===== src/rtl/shift_reg16_core.sv =====
// 16-bit command-driven shift register: load/shift/rotate/serial/clear over valid/ready,
// with the logical-left path masked by an external left-shift mask decoder.
module shift_reg16_core #(
    parameter int WIDTH = 16,
    parameter int AMT_W = 4
) (
    input  logic             clk,
    input  logic             rst,
    input  logic             cmd_valid,
    output logic             cmd_ready,
    input  logic [2:0]       cmd_op,
    input  logic [AMT_W-1:0] cmd_amt,
    input  logic [WIDTH-1:0] cmd_data,
    input  logic             ser_in,
    output logic [AMT_W-1:0] lsh_amt,
    input  logic [WIDTH-1:0] lsh_mask,
    output logic [WIDTH-1:0] q,
    output logic             res_valid,
    input  logic             res_ready
);

    localparam logic [2:0] OP_LOAD = 3'b000;
    localparam logic [2:0] OP_SHL  = 3'b001;
    localparam logic [2:0] OP_SHR  = 3'b010;
    localparam logic [2:0] OP_SAR  = 3'b011;
    localparam logic [2:0] OP_ROL  = 3'b100;
    localparam logic [2:0] OP_ROR  = 3'b101;
    localparam logic [2:0] OP_SERL = 3'b110;
    localparam logic [2:0] OP_CLR  = 3'b111;

    typedef enum logic [1:0] {IDLE, EXEC, DONE} state_t;

    state_t             state;
    logic [2:0]         op;
    logic [WIDTH-1:0]   data;
    logic [AMT_W-1:0]   cnt;
    logic [WIDTH-1:0]   exec_val;
    logic [2*WIDTH-1:0] rol_wide;
    logic [2*WIDTH-1:0] ror_wide;

    assign cmd_ready = (state == IDLE) && !rst;
    assign res_valid = (state == DONE);

    // lsh_amt doubles as the latched shift amount so the decoder mask and the
    // shifter always see the same value.
    always_comb begin
        rol_wide = {q, q} << lsh_amt;
        ror_wide = {q, q} >> lsh_amt;
        exec_val = q;
        case (op)
            OP_LOAD: exec_val = data;
            OP_SHL:  exec_val = (q & lsh_mask) << lsh_amt;
            OP_SHR:  exec_val = q >> lsh_amt;
            OP_SAR:  exec_val = $signed(q) >>> lsh_amt;
            OP_ROL:  exec_val = rol_wide[2*WIDTH-1:WIDTH];
            OP_ROR:  exec_val = ror_wide[WIDTH-1:0];
            OP_CLR:  exec_val = '0;
            default: exec_val = q;
        endcase
    end

    always_ff @(posedge clk or posedge rst) begin
        if (rst) begin
            state   <= IDLE;
            q       <= '0;
            lsh_amt <= '0;
            op      <= OP_LOAD;
            data    <= '0;
            cnt     <= '0;
        end else begin
            case (state)
                IDLE: begin
                    if (cmd_valid) begin
                        op      <= cmd_op;
                        data    <= cmd_data;
                        lsh_amt <= cmd_amt;
                        cnt     <= cmd_amt;
                        state   <= EXEC;
                    end
                end
                EXEC: begin
                    if (op == OP_SERL) begin
                        // The last shift and the move to DONE share an edge, giving N cycles for N shifts.
                        if (cnt != '0) begin
                            q   <= {q[WIDTH-2:0], ser_in};
                            cnt <= cnt - 1'b1;
                            if (cnt == AMT_W'(1)) begin
                                state <= DONE;
                            end
                        end else begin
                            state <= DONE;
                        end
                    end else begin
                        q     <= exec_val;
                        state <= DONE;
                    end
                end
                DONE: begin
                    if (res_ready) begin
                        state <= IDLE;
                    end
                end
                default: state <= IDLE;
            endcase
        end
    end

endmodule


===== config.mk =====
export PLATFORM = ihp-sg13g2
export DESIGN_NAME = shift_reg16_core
export DESIGN_NICKNAME = d
export VERILOG_FILES = /design/src/rtl/shift_reg16_core.sv
export SDC_FILE = /design/constraint.sdc
export NUM_CORES = 1
export LEC_CHECK = 0
export BUFFER_PORTS_ARGS = -buffer_cell sg13g2_buf_4
export CAP_MARGIN = 10
export CORE_MARGIN = 17
export CORE_UTILIZATION = 35
export DETAILED_ROUTE_END_ITERATION = 6
export GPL_TIMING_DRIVEN = 0
export HOLD_SLACK_MARGIN = 0.05
export PLACE_DENSITY = 0.57
export SYNTH_ARGS = -nofsm -noshare
export SYNTH_HDL_FRONTEND = slang
export SYNTH_SLANG_ARGS = --single-unit

===== constraint.sdc =====
create_clock -name clk -period 2.2 [get_ports clk]
set_input_delay 0.22 -clock clk [delete_from_list [all_inputs] [get_ports clk]]
set_output_delay 0.22 -clock clk [all_outputs]
set_load 0.1 [all_outputs]

; ---- Yosys cells after proc, flatten, opt, wreduce, memory -nomap -nowiden
; Index checks and enable logic that the tools add are counted.
[word_totals]
elab_cells = 53
out_inout_bits = 22
regBits = 45
in_bits = 44
[op_classes]
muxes = 13
shifts = 5
n_bitwise = 1
eq_ne = 16
n_reduce_logical = 11
add_sub_neg = 1
[ops]
columns = cell, n
row1 = $pmux 16 s7, 1
row2 = $mux 16, 2
row3 = $shl 32x4->32, 1
row4 = $shr 32x4->16, 1
row5 = $and 16x16->16, 1
row6 = $shl 16x4->16, 1
row7 = $shr 16x4->16, 1
row8 = $sshr 16x4->16, 1
row9 = $eq 3x3->1 const B, 4
row10 = $mux 4, 3
row11 = $mux 2, 5
row12 = $pmux 4 s2, 1
row13 = $reduce_bool 8->1, 1
row14 = $eq 3x2->1 const B, 2
row15 = $ne 2x2->1 const B, 3
row16 = $pmux 2 s3, 1
row17 = $reduce_and 3->1, 2
row18 = $eq 4x1->1 const B, 1
row19 = $ne 2x1->1 const B, 2
row20 = $ne 4x4->1 const B, 1
row21 = $reduce_and 4->1, 1
row22 = $reduce_bool 4->1, 1
row23 = $sub 4x1->4 const B, 1
row24 = $eq 3x1->1 const B, 1
row25 = 8 further kinds, 8

; ---- Longest topological paths before layout
; Gate-level depths: netlist of the first run.
[logic_depth]
ltp_word = 5
depth_mapped = 10
ltp_nobuf = 6

; ---- Worst setup path after synthesis of the first run
; Ideal clock, no wire load.
[synth_timing]
kind = register to register
from = register lsh_amt[1]
to = register q[3]
setup_ps = 129
stages_incl_launch_ff = 8
path_slack_ps = 587
arrival_time_ps = 1484
path_buffers = 3
period_less_slack_ps = 1613
required_ps = 2071
path_cell_list = dfrbpq_1 > buf_8 > buf_8 > buf_4 > mux4_1 > mux4_1 > a221oi_1 > a22oi_1
[synth_between]
elab_chain_cells = 3
word_cells_on_any_way = 7
cone_classes = shift: 5 / mux: 2
[synth_rtl]
columns = element, line_no
row1 = "start, declared", 15  ; output logic [AMT_W-1:0] lsh_amt,
row2 = "start signal, assigned", 76  ; lsh_amt <= cmd_amt;
row3 = "$shr 32x4->16, or another cell as far along", 48  ; ror_wide = {q, q} >> lsh_amt;
row4 = $pmux 16 s7 *, 50  ; case (op)
row5 = $mux 16 *, 82  ; if (op == OP_SERL) begin
row6 = "end signal, assigned", 85  ; q <= {q[WIDTH-2:0], ser_in};
row7 = "end signal, assigned", 94  ; q <= exec_val;
row8 = "end, declared", 17  ; output logic [WIDTH-1:0] q,
; Every way passes the cells marked *; elsewhere a longest branch is shown, timed or not.
; A chain may end at the register's enable or synchronous reset.

; ---- Worst setup path after layout of the first run
[layout_timing]
from = register lsh_amt[1]
to = register q[4]
; Same word-level chain as after synthesis.

==> results of run 1 <==
[repair_timing]
item                                    CTS  global route
resized for setup                         0             2
hold buffers                              0             0
hold endpoints to repair                  0             0
endpoints found under the setup margin    0             3
[layout make-up]
class	count	area, um2
plain buffers	89	1165
clock buffers	9	212.3
clock inverters	3	16.33
fillers	1741	16390
inverters	11	72.58
multi-input cells	491	6615
flip-flops and latches	45	2205
repair buffers	131	1426
[layer usage]
| layer | vias to the layer above | routed length, um | global-route usage |
|---|---|---|---|
| Metal3 | 558 | 15950 | 0.1828 |
| Metal2 | 2950 | 13050 | 0.2417 |
| Metal5 | - | 308 | 0.0009230 |
| Metal1 | 2722 | - | - |
| Metal4 | 44 | 4511 | 0.01396 |
[synth_stat cells (15+ instances only)]
library cell / n
mux4_1: 43
a22oi_1: 23
nand2_1: 52
o21ai_1: 40
buf_2: 37
nor2_1: 31
buf_8: 15
mux2_1: 72
nand3_1: 15
dfrbpq_1: 45
buf_4: 18
a221oi_1: 24
nor3_1: 17
and2_1: 32
nand2b_1: 16
buf_1: 17
nor2b_1: 17
a21oi_1: 35
[sequential cells by signal, indices dropped and copies added, names as in the netlist]
register  count
cnt           4
lsh_amt       4
q            16
state         2
op            3
data         16
[per-stage QoR]
step                cell area (um2)  total power (W)
detailed placement            11480         0.008102
finish                        11710         0.008854
floorplan                     10060         0.006303
CTS                           11710         0.008672
global route                  11710         0.009180
global placement              11000         0.007875
[worst register-to-register path, delay by kind of cell (launching register included)]
| family | cells | stage delay [ns] |
|---|---|---|
| flip-flops | 1 | 0.21 |
| buffers and inverters | 5 | 0.78 |
| multiplexers | 2 | 0.50 |
| AND/OR/NAND/NOR | 1 | 0.16 |
| AO/OA/AOI/OAI | 2 | 0.35 |
[power by group]
| part | internal, W | total [W] | switching, W |
|---|---|---|---|
| Combinational | 0.00290 | 0.00652 | 0.00361 |
| Sequential | 0.00163 | 0.00180 | 0.000172 |
| Clock | 0.000305 | 0.000540 | 0.000234 |
[how the worst max path moves through the flow]
stage | start | endpoint | depth (start not counted)
finish | lsh_amt[1] | q[4] | 10
global route | lsh_amt[1] | q[4] | 10
CTS | lsh_amt[2] | q[11] | 10
detailed placement | lsh_amt[2] | q[11] | 10
global placement | rst | q[7] | 2
floorplan | lsh_amt[1] | q[3] | 7
[cell families (layout without fill, tap and decap cells)]
group                  Yosys count  count (layout)  share of synthesized area
AO/OA/AOI/OAI                  138             138                     0.1477
buffers and inverters          100             243                     0.1230
flip-flops                      45              45                     0.2192
multiplexers                   115             115                     0.2928
AND/OR/NAND/NOR                238             238                     0.2172
==> metrics.md, run 1 <==
| Metric | Value |
|---|---|
| Run status | complete, no violations |
| Top cell type's share of synthesized area | 0.2192 |
| IO Pins | 66 |
| Die W | 203.5 um |
| TritonCTS buffer count | 9 |
| Register clock-pin slew on the reported worst setup and hold paths | 0.04 ns |
| Antenna cells | 0 |
| Row Count | 44 |
| Largest fanout on the critical path | 8 |
| Post-Syn Instances | 636 |
| Fraction of layout instances using a drive strength above 1 | 0.2092 |
| Wire per inst | 43.42 um |
| PortBufs | 65 |
| Commonest non-fill, non-tap cell in the layout | buf_4 |
| Placeable Area | 0.02810 mm2 |
| Leakage dissipation | 1103 nW |
| Power density cells | 756.0 mW/mm2 |
| Reg2reg start | lsh_amt[1] |
| Final setup viols | 0 |
| Root buf cell | buf_8 |
| Worst min-delay path category | primary input to flop |
| Total global routing overflow | 0 |
| Hold worst-path end | op[0] |
| Post-synth net total | 680 |
| CP peak stage delay | 0.31 ns |
| Crit path cell chain | buf_8 > buf_16 > buf_1 > buf_8 > buf_1 > mux4_1 > mux2_1 > a221oi_1 > a221oi_1 > nand3b_1 |
| CP endpoint kind | flop |
| Critical path required time | 2.25 ns |
| H-Tree Depth | 3 |
| Placed cell count | 767 |
| Final period util | 0.9621 |
| Worst-skew pair later-pin latency | 0.19 ns |
| Detail Route Antenna Nets | 0 |
| CP top delay family | buffers and inverters |
| Total Routing Usage GR | 0.1080 |
| Critical Path AT | 2.17 ns |
| Most frequent cells in the layout | buf_4, buf_1, mux2_1 |
| Starting Density | 0.3579 |
| First-pass GRT wire length | 49.01 mm |
| DRT Pass-1 Iters | 5 |
| Synthesis-to-layout area growth | 16.45% |
| Hold path depth | 3 |
| Reg2reg end | q[4] |
| Routed vias | 6,274 |
| DP HPWL | 27.97 mm |
| Die area | 0.04142 mm2 |
| R2R setup slack | 0.08 ns |
| WS Path Type | flop to flop |
| Sequential area share after synthesis | 0.2192 |
| DP Worst Slack | 0.1261 ns |
| Final slew viol count | 0 |
| Fin util | 0.4168 |
| Post-CTS Setup Bufs | 0 |
| Hold_ws | 0.2019 ns |
| Hold Vio Cnt, Final | 0 |
| Routed WL | 33.83 mm |
| Largest net degree at the start of global routing | 9 |
| Number of global-route vias before repair | 6,185 |
| Via-per-instance ratio | 8.054 |
| Slew HR | 0.8394 |
| Die Y | 203.5 um |
| Drc violations | 0 |
| CTS tree | done |
| Global placement routability congestion | 0.6067 |
| Synthesis-stage register bit count | 45 |
| Post-synth top flop | dfrbpq_1 |
| Count of unique library cells instantiated by Yosys | 38 |
| Min Tclk post-route | 2.117 ns |
| Unrepaired setup endpoints after global routing | no |
| CTS sink count | 45 |
| Pins over their fanout limit | 0 |
| Cell taking the most area after synthesis | dfrbpq_1 |
| Worst reg2reg path depth | 10 |
| Ranking of synthesized cells by area | dfrbpq_1, mux4_1, mux2_1, nand2_1, o21ai_1 |
| Final setup TNS | 0 ns |
| Well tap count | 0 |
| # nets final | 822 |
| Synth Area per Inst | 15.81 um2 |
| Setup Skew | 0.008199 ns |
| Worst-Margin Slew | 0.4027 ns |
| Final std cells w/o fill | 779 |
| Yosys warns | 1 |
| Post-synthesis cell area | 0.01006 mm2 |
| Initial antenna violation count | 0 |
| Max capacitance violation total | 0 |
| CP startpoint kind | flop |
| Buf+Inv Stages, Crit Path | 5 |
| FMAX | 472.5 MHz |
| CTS max path bufs | 2 |
| Initial drt markers | 751 |
| Hold Path Origin | cmd_op[0] |
| CP max-delay cell | mux4_1 |
| PnR worst setup slack | 0.08339 ns |
| Peak VDD IR | 19,050 uV |
Note: power is estimated with default switching activity, not from simulation.
==> run 2, diff against run 1 <==
Settings changed: ABC_AREA from default to 1, PLACE_DENSITY 0.57 to 0.58.
==> metrics.md, run 2 <==
| Metric | Value |
|---|---|
| DP HPWL | 23.38 mm (-16%) |
| Peak VDD IR | 18,170 uV (-4.6%) |
| Post-CTS Setup Bufs | 0 (unchanged) |
| IO Pins | 66 (unchanged) |
| Top Registers | data: 16 flops, q: 16 flops |
| Area of the multi-input gates | 0.005699 mm2 (-14%) |
| Worst-Margin Slew | 0.3038 ns (-0.09890 ns) |
| Setup Skew | 0.003174 ns (-0.005025 ns) |
| CTS sink count | 45 (unchanged) |
| Leakage dissipation | 933.2 nW (-15%) |
| Final setup viols | 0 (unchanged) |
| Buf+Inv Stages, Crit Path | 6 (+1) |
| Well tap count | 0 (unchanged) |
| Wire per inst | 30.29 um (-30%) |
| R2R setup slack | 0.40 ns (+0.32 ns) |
| Post-synth net total | 831 (+22%) |
| Count of unique library cells instantiated by Yosys | 31 (-18%) |
| Hold worst-path end | data[3] |
| Pins over their fanout limit | 0 (unchanged) |
| Hold Path Origin | cmd_data[3] |
| Min Tclk post-route | 1.795 ns (-0.3213 ns) |
| Worst min-delay path category | primary input to flop |
| Number of global-route vias before repair | 5,640 (-8.8%) |
| Post-synth top flop | dfrbpq_1 |
| Metal3 wire length | 12.44 mm (-22%) |
| Antenna cells | 0 (unchanged) |
| Detail Route Antenna Nets | 0 (unchanged) |
| Synthesis-to-layout area growth | 16.88% |
| Fillers | 1,646 (-5.5%) |
| Synthesis-stage register bit count | 45 (unchanged) |
| Reg2reg end | q[10] |
| Synth top cells by count | nand2_1, nand3_1, a21oi_1 |
| Post-synthesis cell area | 0.008836 mm2 (-12%) |
| Metal4 WL | 1.678 mm (-63%) |
| CP startpoint kind | flop |
| Row Count | 41 (-6.8%) |
| Run status | complete, no violations |
| CP peak stage delay | 0.22 ns (-0.09 ns) |
| Crit path cell chain | buf_8 > inv_2 > buf_4 > buf_1 > buf_4 > buf_1 > nand2b_1 > o21ai_1 > nand2_1 > nand2_1 > nand2_1 > nor2_1 > nand2_1 > nand2b_2 > nand2_1 |
| Top cell type's share of synthesized area | 0.2495 (+0.03028) |
| Unrepaired setup endpoints after global routing | no |
| Max capacitance violation total | 0 (unchanged) |
| Cell taking the most area after synthesis | dfrbpq_1 |
| Power density cells | 735.6 mW/mm2 (-2.7%) |
| WS Path Type | flop to flop |
| Cts hold-fix bufs | 0 (unchanged) |
| Largest fanout on the critical path | 8 (unchanged) |
| TritonCTS buffer count | 9 (unchanged) |
| Final period util | 0.8160 (-0.1461) |
| Routed vias | 5,716 (-8.9%) |
| Initial drt markers | 374 (-50%) |
| Global placement routability congestion | 0.5253 (-13%) |
| Critical Path AT | 1.86 ns (-0.31 ns) |
| # nets final | 951 (+16%) |
| Die area | 0.03721 mm2 (-10%) |
| CTS tree | done |
| CP endpoint kind | flop |
| Largest net degree at the start of global routing | 9 (unchanged) |
| Total global routing overflow | 0 (unchanged) |
| Worst reg2reg path depth | 15 (+5) |
| CP max-delay cell | dfrbpq_1 |
| Die Y | 192.9 um (-5.2%) |
| Most frequent cells in the layout | nand2_1, nand3_1, buf_4 |
| Worst setup startpoint | lsh_amt[1] |
| PortBufs | 65 (unchanged) |
| Wl on Metal2 | 13.30 mm (+1.9%) |
| Register clock-pin slew on the reported worst setup and hold paths | 0.03 ns (about the same) |
| Final slew viol count | 0 (unchanged) |
| Placeable Area | 0.02455 mm2 (-13%) |
| Reg area | 0.002205 mm2 (unchanged) |
| Root buf cell | buf_8 |
| Hold_ws | 0.2161 ns (+0.01422 ns) |
| Most frequent cell after synthesis | nand2_1 |
| Worst-skew pair later-pin latency | 0.18 ns (about the same) |
| Synth Area per Inst | 11.23 um2 (-29%) |
| Yosys warns | 1 (unchanged) |
| Final setup TNS | 0 ns (unchanged) |
| Initial antenna violation count | 0 (unchanged) |
| Post-Syn Instances | 787 (+24%) |
| Die W | 192.9 um (-5.2%) |
| Critical path required time | 2.26 ns (about the same) |
| Via-per-instance ratio | 6.295 (-22%) |
| Hold path depth | 3 (unchanged) |
| First-pass GRT wire length | 40.72 mm (-17%) |
| Fraction of layout instances using a drive strength above 1 | 0.2214 (+0.01212) |
| Total Routing Usage GR | 0.09923 (-0.008740) |
| Sequential area share after synthesis | 0.2495 (+0.03028) |
| Commonest non-fill, non-tap cell in the layout | nand2_1 |
| CTS max path bufs | 2 (unchanged) |
| Ranking of synthesized cells by area | dfrbpq_1, nand2_1, nand3_1, a21oi_1, nand2_2 |
| Slew HR | 0.8788 (+0.03945) |
| Hold Vio Cnt, Final | 0 (unchanged) |
| Starting Density | 0.3599 (+0.002051) |
| Drc violations | 0 (unchanged) |
| Reg2reg start | lsh_amt[1] |
| Most frequent CP cell | nand2_1 |
| FMAX | 557.0 MHz (+18%) |
| H-Tree Depth | 3 (unchanged) |
| DRT Pass-1 Iters | 5 (unchanged) |
| Routed WL | 27.50 mm (-19%) |
| Post-cts sizing count | 0 (unchanged) |
| CP top delay family | buffers and inverters |
==> run 2: layout make-up <==
| class | count | area share |
|---|---|---|
| clock inverters | 3 | 0.001581 |
| multi-input cells | 645 | 0.5518 |
| plain buffers | 43 | 0.05710 |
| clock buffers | 9 | 0.02056 |
| inverters | 54 | 0.03320 |
| repair buffers | 109 | 0.1223 |
| flip-flops and latches | 45 | 0.2135 |
==> run 2: kinds of logic after synthesis <==
logic type	Yosys count	share of synthesized area
AND/OR/NAND/NOR	492	0.4690
AO/OA/AOI/OAI	140	0.1493
buffers and inverters	97	0.1055
flip-flops	45	0.2495
multiplexers	13	0.02669
==> run 2: stage by stage <==
stage                     total power [W]  worst slack (ns)  utilization  instance area (um2)  instances
after global routing             0.008102            0.2438       0.4207                10330        908
after detailed placement         0.007002            0.4000       0.4114                10100        896
after global placement           0.006859            0.5577       0.3984                 9780        852
after CTS                        0.007545            0.3804       0.4207                10330        908
final                            0.007597            0.4047       0.4207                10330        908
after floorplan                  0.005368            0.6664            -                 8836        787
==> run 2: routing by layer <==
layer / global-route usage / part of all wire
Metal2: 0.2444 / 0.48
Metal3: 0.1602 / 0.45
Metal5: 0 / 0.0027
Metal4: 0.001312 / 0.061
==> run 2: worst max path at each step <==
stage,to,slack [ns],depth (start not counted)
5_1_grt,q[11],0.24,12
3_3_place_gp,q[11],0.56,2
2_1_floorplan,q[15],0.67,13
4_1_cts,q[10],0.38,15
6_report,q[10],0.40,15
3_5_place_dp,q[10],0.40,15
==> run 2: where the power goes <==
group | internal, W | switching, W
Combinational | 0.00172 | 0.00346
Clock | 0.000305 | 0.000218
Sequential | 0.00164 | 0.000254
==> run 2: worst reg2reg max path, stage delays in order (launching register included) <==
cell	delay [ns]
dfrbpq_1	0.22
buf_8	0.10
inv_2	0.04
buf_4	0.10
buf_1	0.19
buf_4	0.16
buf_1	0.16
nand2b_1	0.09
o21ai_1	0.09
nand2_1	0.08
nand2_1	0.07
nand2_1	0.05
nor2_1	0.06
nand2_1	0.17
nand2b_2	0.06
nand2_1	0.04
==> run 3, diff against run 2 <==
Settings changed: PLACE_DENSITY 0.58 to 0.6.
Clock period 2.2 ns to 1.5 ns, I/O delays scaled along.
==> metrics.md, run 3 (synthesis gave the netlist of run 2 again) <==
| Metric | Value |
|---|---|
| DP HPWL | 23.19 mm (-0.79%) |
| Pins over their fanout limit | 0 (unchanged) |
| CP endpoint kind | flop |
| Drc violations | 0 (unchanged) |
| Fraction of layout instances using a drive strength above 1 | 0.3102 (+0.08883) |
| Detail Route Antenna Nets | 0 (unchanged) |
| Die W | 192.9 um (unchanged) |
| Worst-Margin Slew | 0.3050 ns (+0.001192 ns) |
| Setup Skew | 0.003557 ns (+0.0003837 ns) |
| Metal4 WL | 1.929 mm (+15%) |
| Highest metal used | Metal5 |
| CTS sink count | 45 (unchanged) |
| Cts hold-fix bufs | 0 (unchanged) |
| Initial antenna violation count | 0 (unchanged) |
| Initial drt markers | 516 (+38%) |
| Most frequent cells in the layout | nand2_1, nand3_1, nand2_2 |
| Power density cells | 1089 mW/mm2 (+48%) |
| Critical path required time | 1.56 ns (-0.70 ns) |
| CP startpoint kind | flop |
| Worst-skew pair later-pin latency | 0.18 ns (about the same) |
| Wl on Metal2 | 13.34 mm (+0.23%) |
| CTS max path bufs | 2 (unchanged) |
| Slew HR | 0.8784 (about the same) |
| Via-per-instance ratio | 6.314 (+0.31%) |
| Power share of the clock group | 0.066 (-0.003) |
| Placeable Area | 0.02455 mm2 (unchanged) |
| Flop pwr share | 0.231 (-0.018) |
| Number of global-route vias before repair | 5,891 (+4.5%) |
| Sw Pwr | 0.006112 W (+55%) |
| Top Registers | data: 16 flops, q: 16 flops |
| Max capacitance violation total | 0 (unchanged) |
| Synthesis-to-layout area growth | 25.69% |
| FMAX | 676.9 MHz (+22%) |
| WS Path Type | flop to flop |
| Routed WL | 27.95 mm (+1.6%) |
| Critical Path AT | 1.54 ns (-0.32 ns) |
| Hold Vio Cnt, Final | 0 (unchanged) |
| Worst setup startpoint | lsh_amt[0] |
| Hold Path Origin | cmd_data[2] |
| Min Tclk post-route | 1.477 ns (-0.3180 ns) |
| Largest fanout on the critical path | 8 (unchanged) |
| Wire per inst | 29.38 um (-3.0%) |
| Final setup viols | 0 (unchanged) |
| IO Pins | 66 (unchanged) |
| Largest net degree at the start of global routing | 9 (unchanged) |
| Comb power frac | 0.703 (+0.021) |
| Unrepaired setup endpoints after global routing | yes |
| Final period util | 0.9848 (+0.1688) |
| Final slew viol count | 0 (unchanged) |
| DRT Pass-1 Iters | 5 (unchanged) |
| Final std cells w/o fill | 951 (+4.7%) |
| Fin util | 0.4524 (+0.03171) |
| First-pass GRT wire length | 41.73 mm (+2.5%) |
| # nets final | 990 (+4.1%) |
| R2R setup slack | 0.02 ns (-0.38 ns) |
| Starting Density | 0.3599 (unchanged) |
| Worst min-delay path category | primary input to flop |
| H-Tree Depth | 3 (unchanged) |
| Well tap count | 0 (unchanged) |
| Reg2reg start | lsh_amt[0] |
| Register clock-pin slew on the reported worst setup and hold paths | 0.03 ns (about the same) |
| Global placement routability congestion | 0.5112 (-2.7%) |
| Commonest non-fill, non-tap cell in the layout | nand2_1 |
| Routed vias | 6,005 (+5.1%) |
| Metal3 wire length | 12.63 mm (+1.5%) |
| Placed cell count | 896 (unchanged) |
| Sw Share | 0.5056 (-0.01194) |
| Int Power | 0.005977 W (+63%) |
| Leakage dissipation | 893.1 nW (-4.3%) |
| PortBufs | 65 (unchanged) |
| Run status | complete, no violations |
| Row Count | 41 (unchanged) |
| TritonCTS buffer count | 9 (unchanged) |
| Total global routing overflow | 0 (unchanged) |
| Peak VDD IR | 25,690 uV (+41%) |
| Root buf cell | buf_8 |
| Die Y | 192.9 um (unchanged) |
| Antenna cells | 0 (unchanged) |
| Total Routing Usage GR | 0.1008 (+0.001606) |
| Die area | 0.03721 mm2 (unchanged) |
| CTS tree | done |
[run 3: power by group through the flow]
stage / combinational [W] / sequential [W] / clock (W)
final: 0.00850 / 0.00279 / 0.000803
after global routing: 0.00911 / 0.00285 / 0.000863
after CTS: 0.00779 / 0.00279 / 0.000816
after detailed placement: 0.00746 / 0.00280 / 0
after global placement: 0.00723 / 0.00280 / 0
after floorplan: 0.00453 / 0.00335 / 0
[run 3: metal layers]
layer | vias up | GRT usage
Metal5 | - | 0
Metal1 | 2929 | -
Metal4 | 14 | 0.003698
Metal3 | 265 | 0.1645
Metal2 | 2797 | 0.2438
[run 3: worst max-delay path: stages, from the launching register on]
cell,delay [ns]
dfrbpq_2,0.20
buf_16,0.09
buf_16,0.07
buf_16,0.07
nand2_2,0.04
nor2b_2,0.14
nand2_2,0.06
o21ai_1,0.04
buf_2,0.12
o21ai_1,0.13
nand2_1,0.06
nand3_1,0.08
nor2_1,0.09
nand2_2,0.09
nand2b_2,0.04
nand2_2,0.04
[run 3: path summary, 6_finish.rpt]
check,cells past startpoint,end
setup / recovery,15,q[12]
hold / removal,3,data[2]
setup reg to reg,15,q[12]
hold reg to reg,2,data[1]
max in group asynchronous,6,q[0]
min in group asynchronous,3,q[9]
[run 3: final cells by class]
| cell class | instances | area, um2 |
|---|---|---|
| plain buffers | 43 | 589.7 |
| clock buffers | 13 | 241.3 |
| clock inverters | 3 | 16.33 |
| fillers | 1624 | 13440 |
| inverters | 54 | 344.7 |
| multi-input cells | 645 | 5928 |
| flip-flops and latches | 45 | 2210 |
| repair buffers | 148 | 1776 |
[run 3: stage by stage]
step / power, W / setup TNS, ns / cell area [um2] / setup WS (ns) / hold slack [ns]
global placement: 0.01003 / -2.107 / 9781 / -0.06102 / 0.2851
CTS: 0.01139 / 0 / 10620 / 0.0004570 / 0.1278
finish: 0.01209 / 0 / 11110 / 0.02273 / 0.1497
detailed placement: 0.01026 / -2.359 / 10100 / -0.3213 / 0.2885
floorplan: 0.007872 / 0 / 8838 / 0.05569 / 0.2641
global route: 0.01282 / -0.4844 / 11110 / -0.07619 / 0.1299
[run 3: what timing repair did]
action | CTS | global route
setup endpoints to repair | 16 | 26
setup buffers | 9 | 30
pin swaps | 11 | 45
resized for setup | 47 | 57
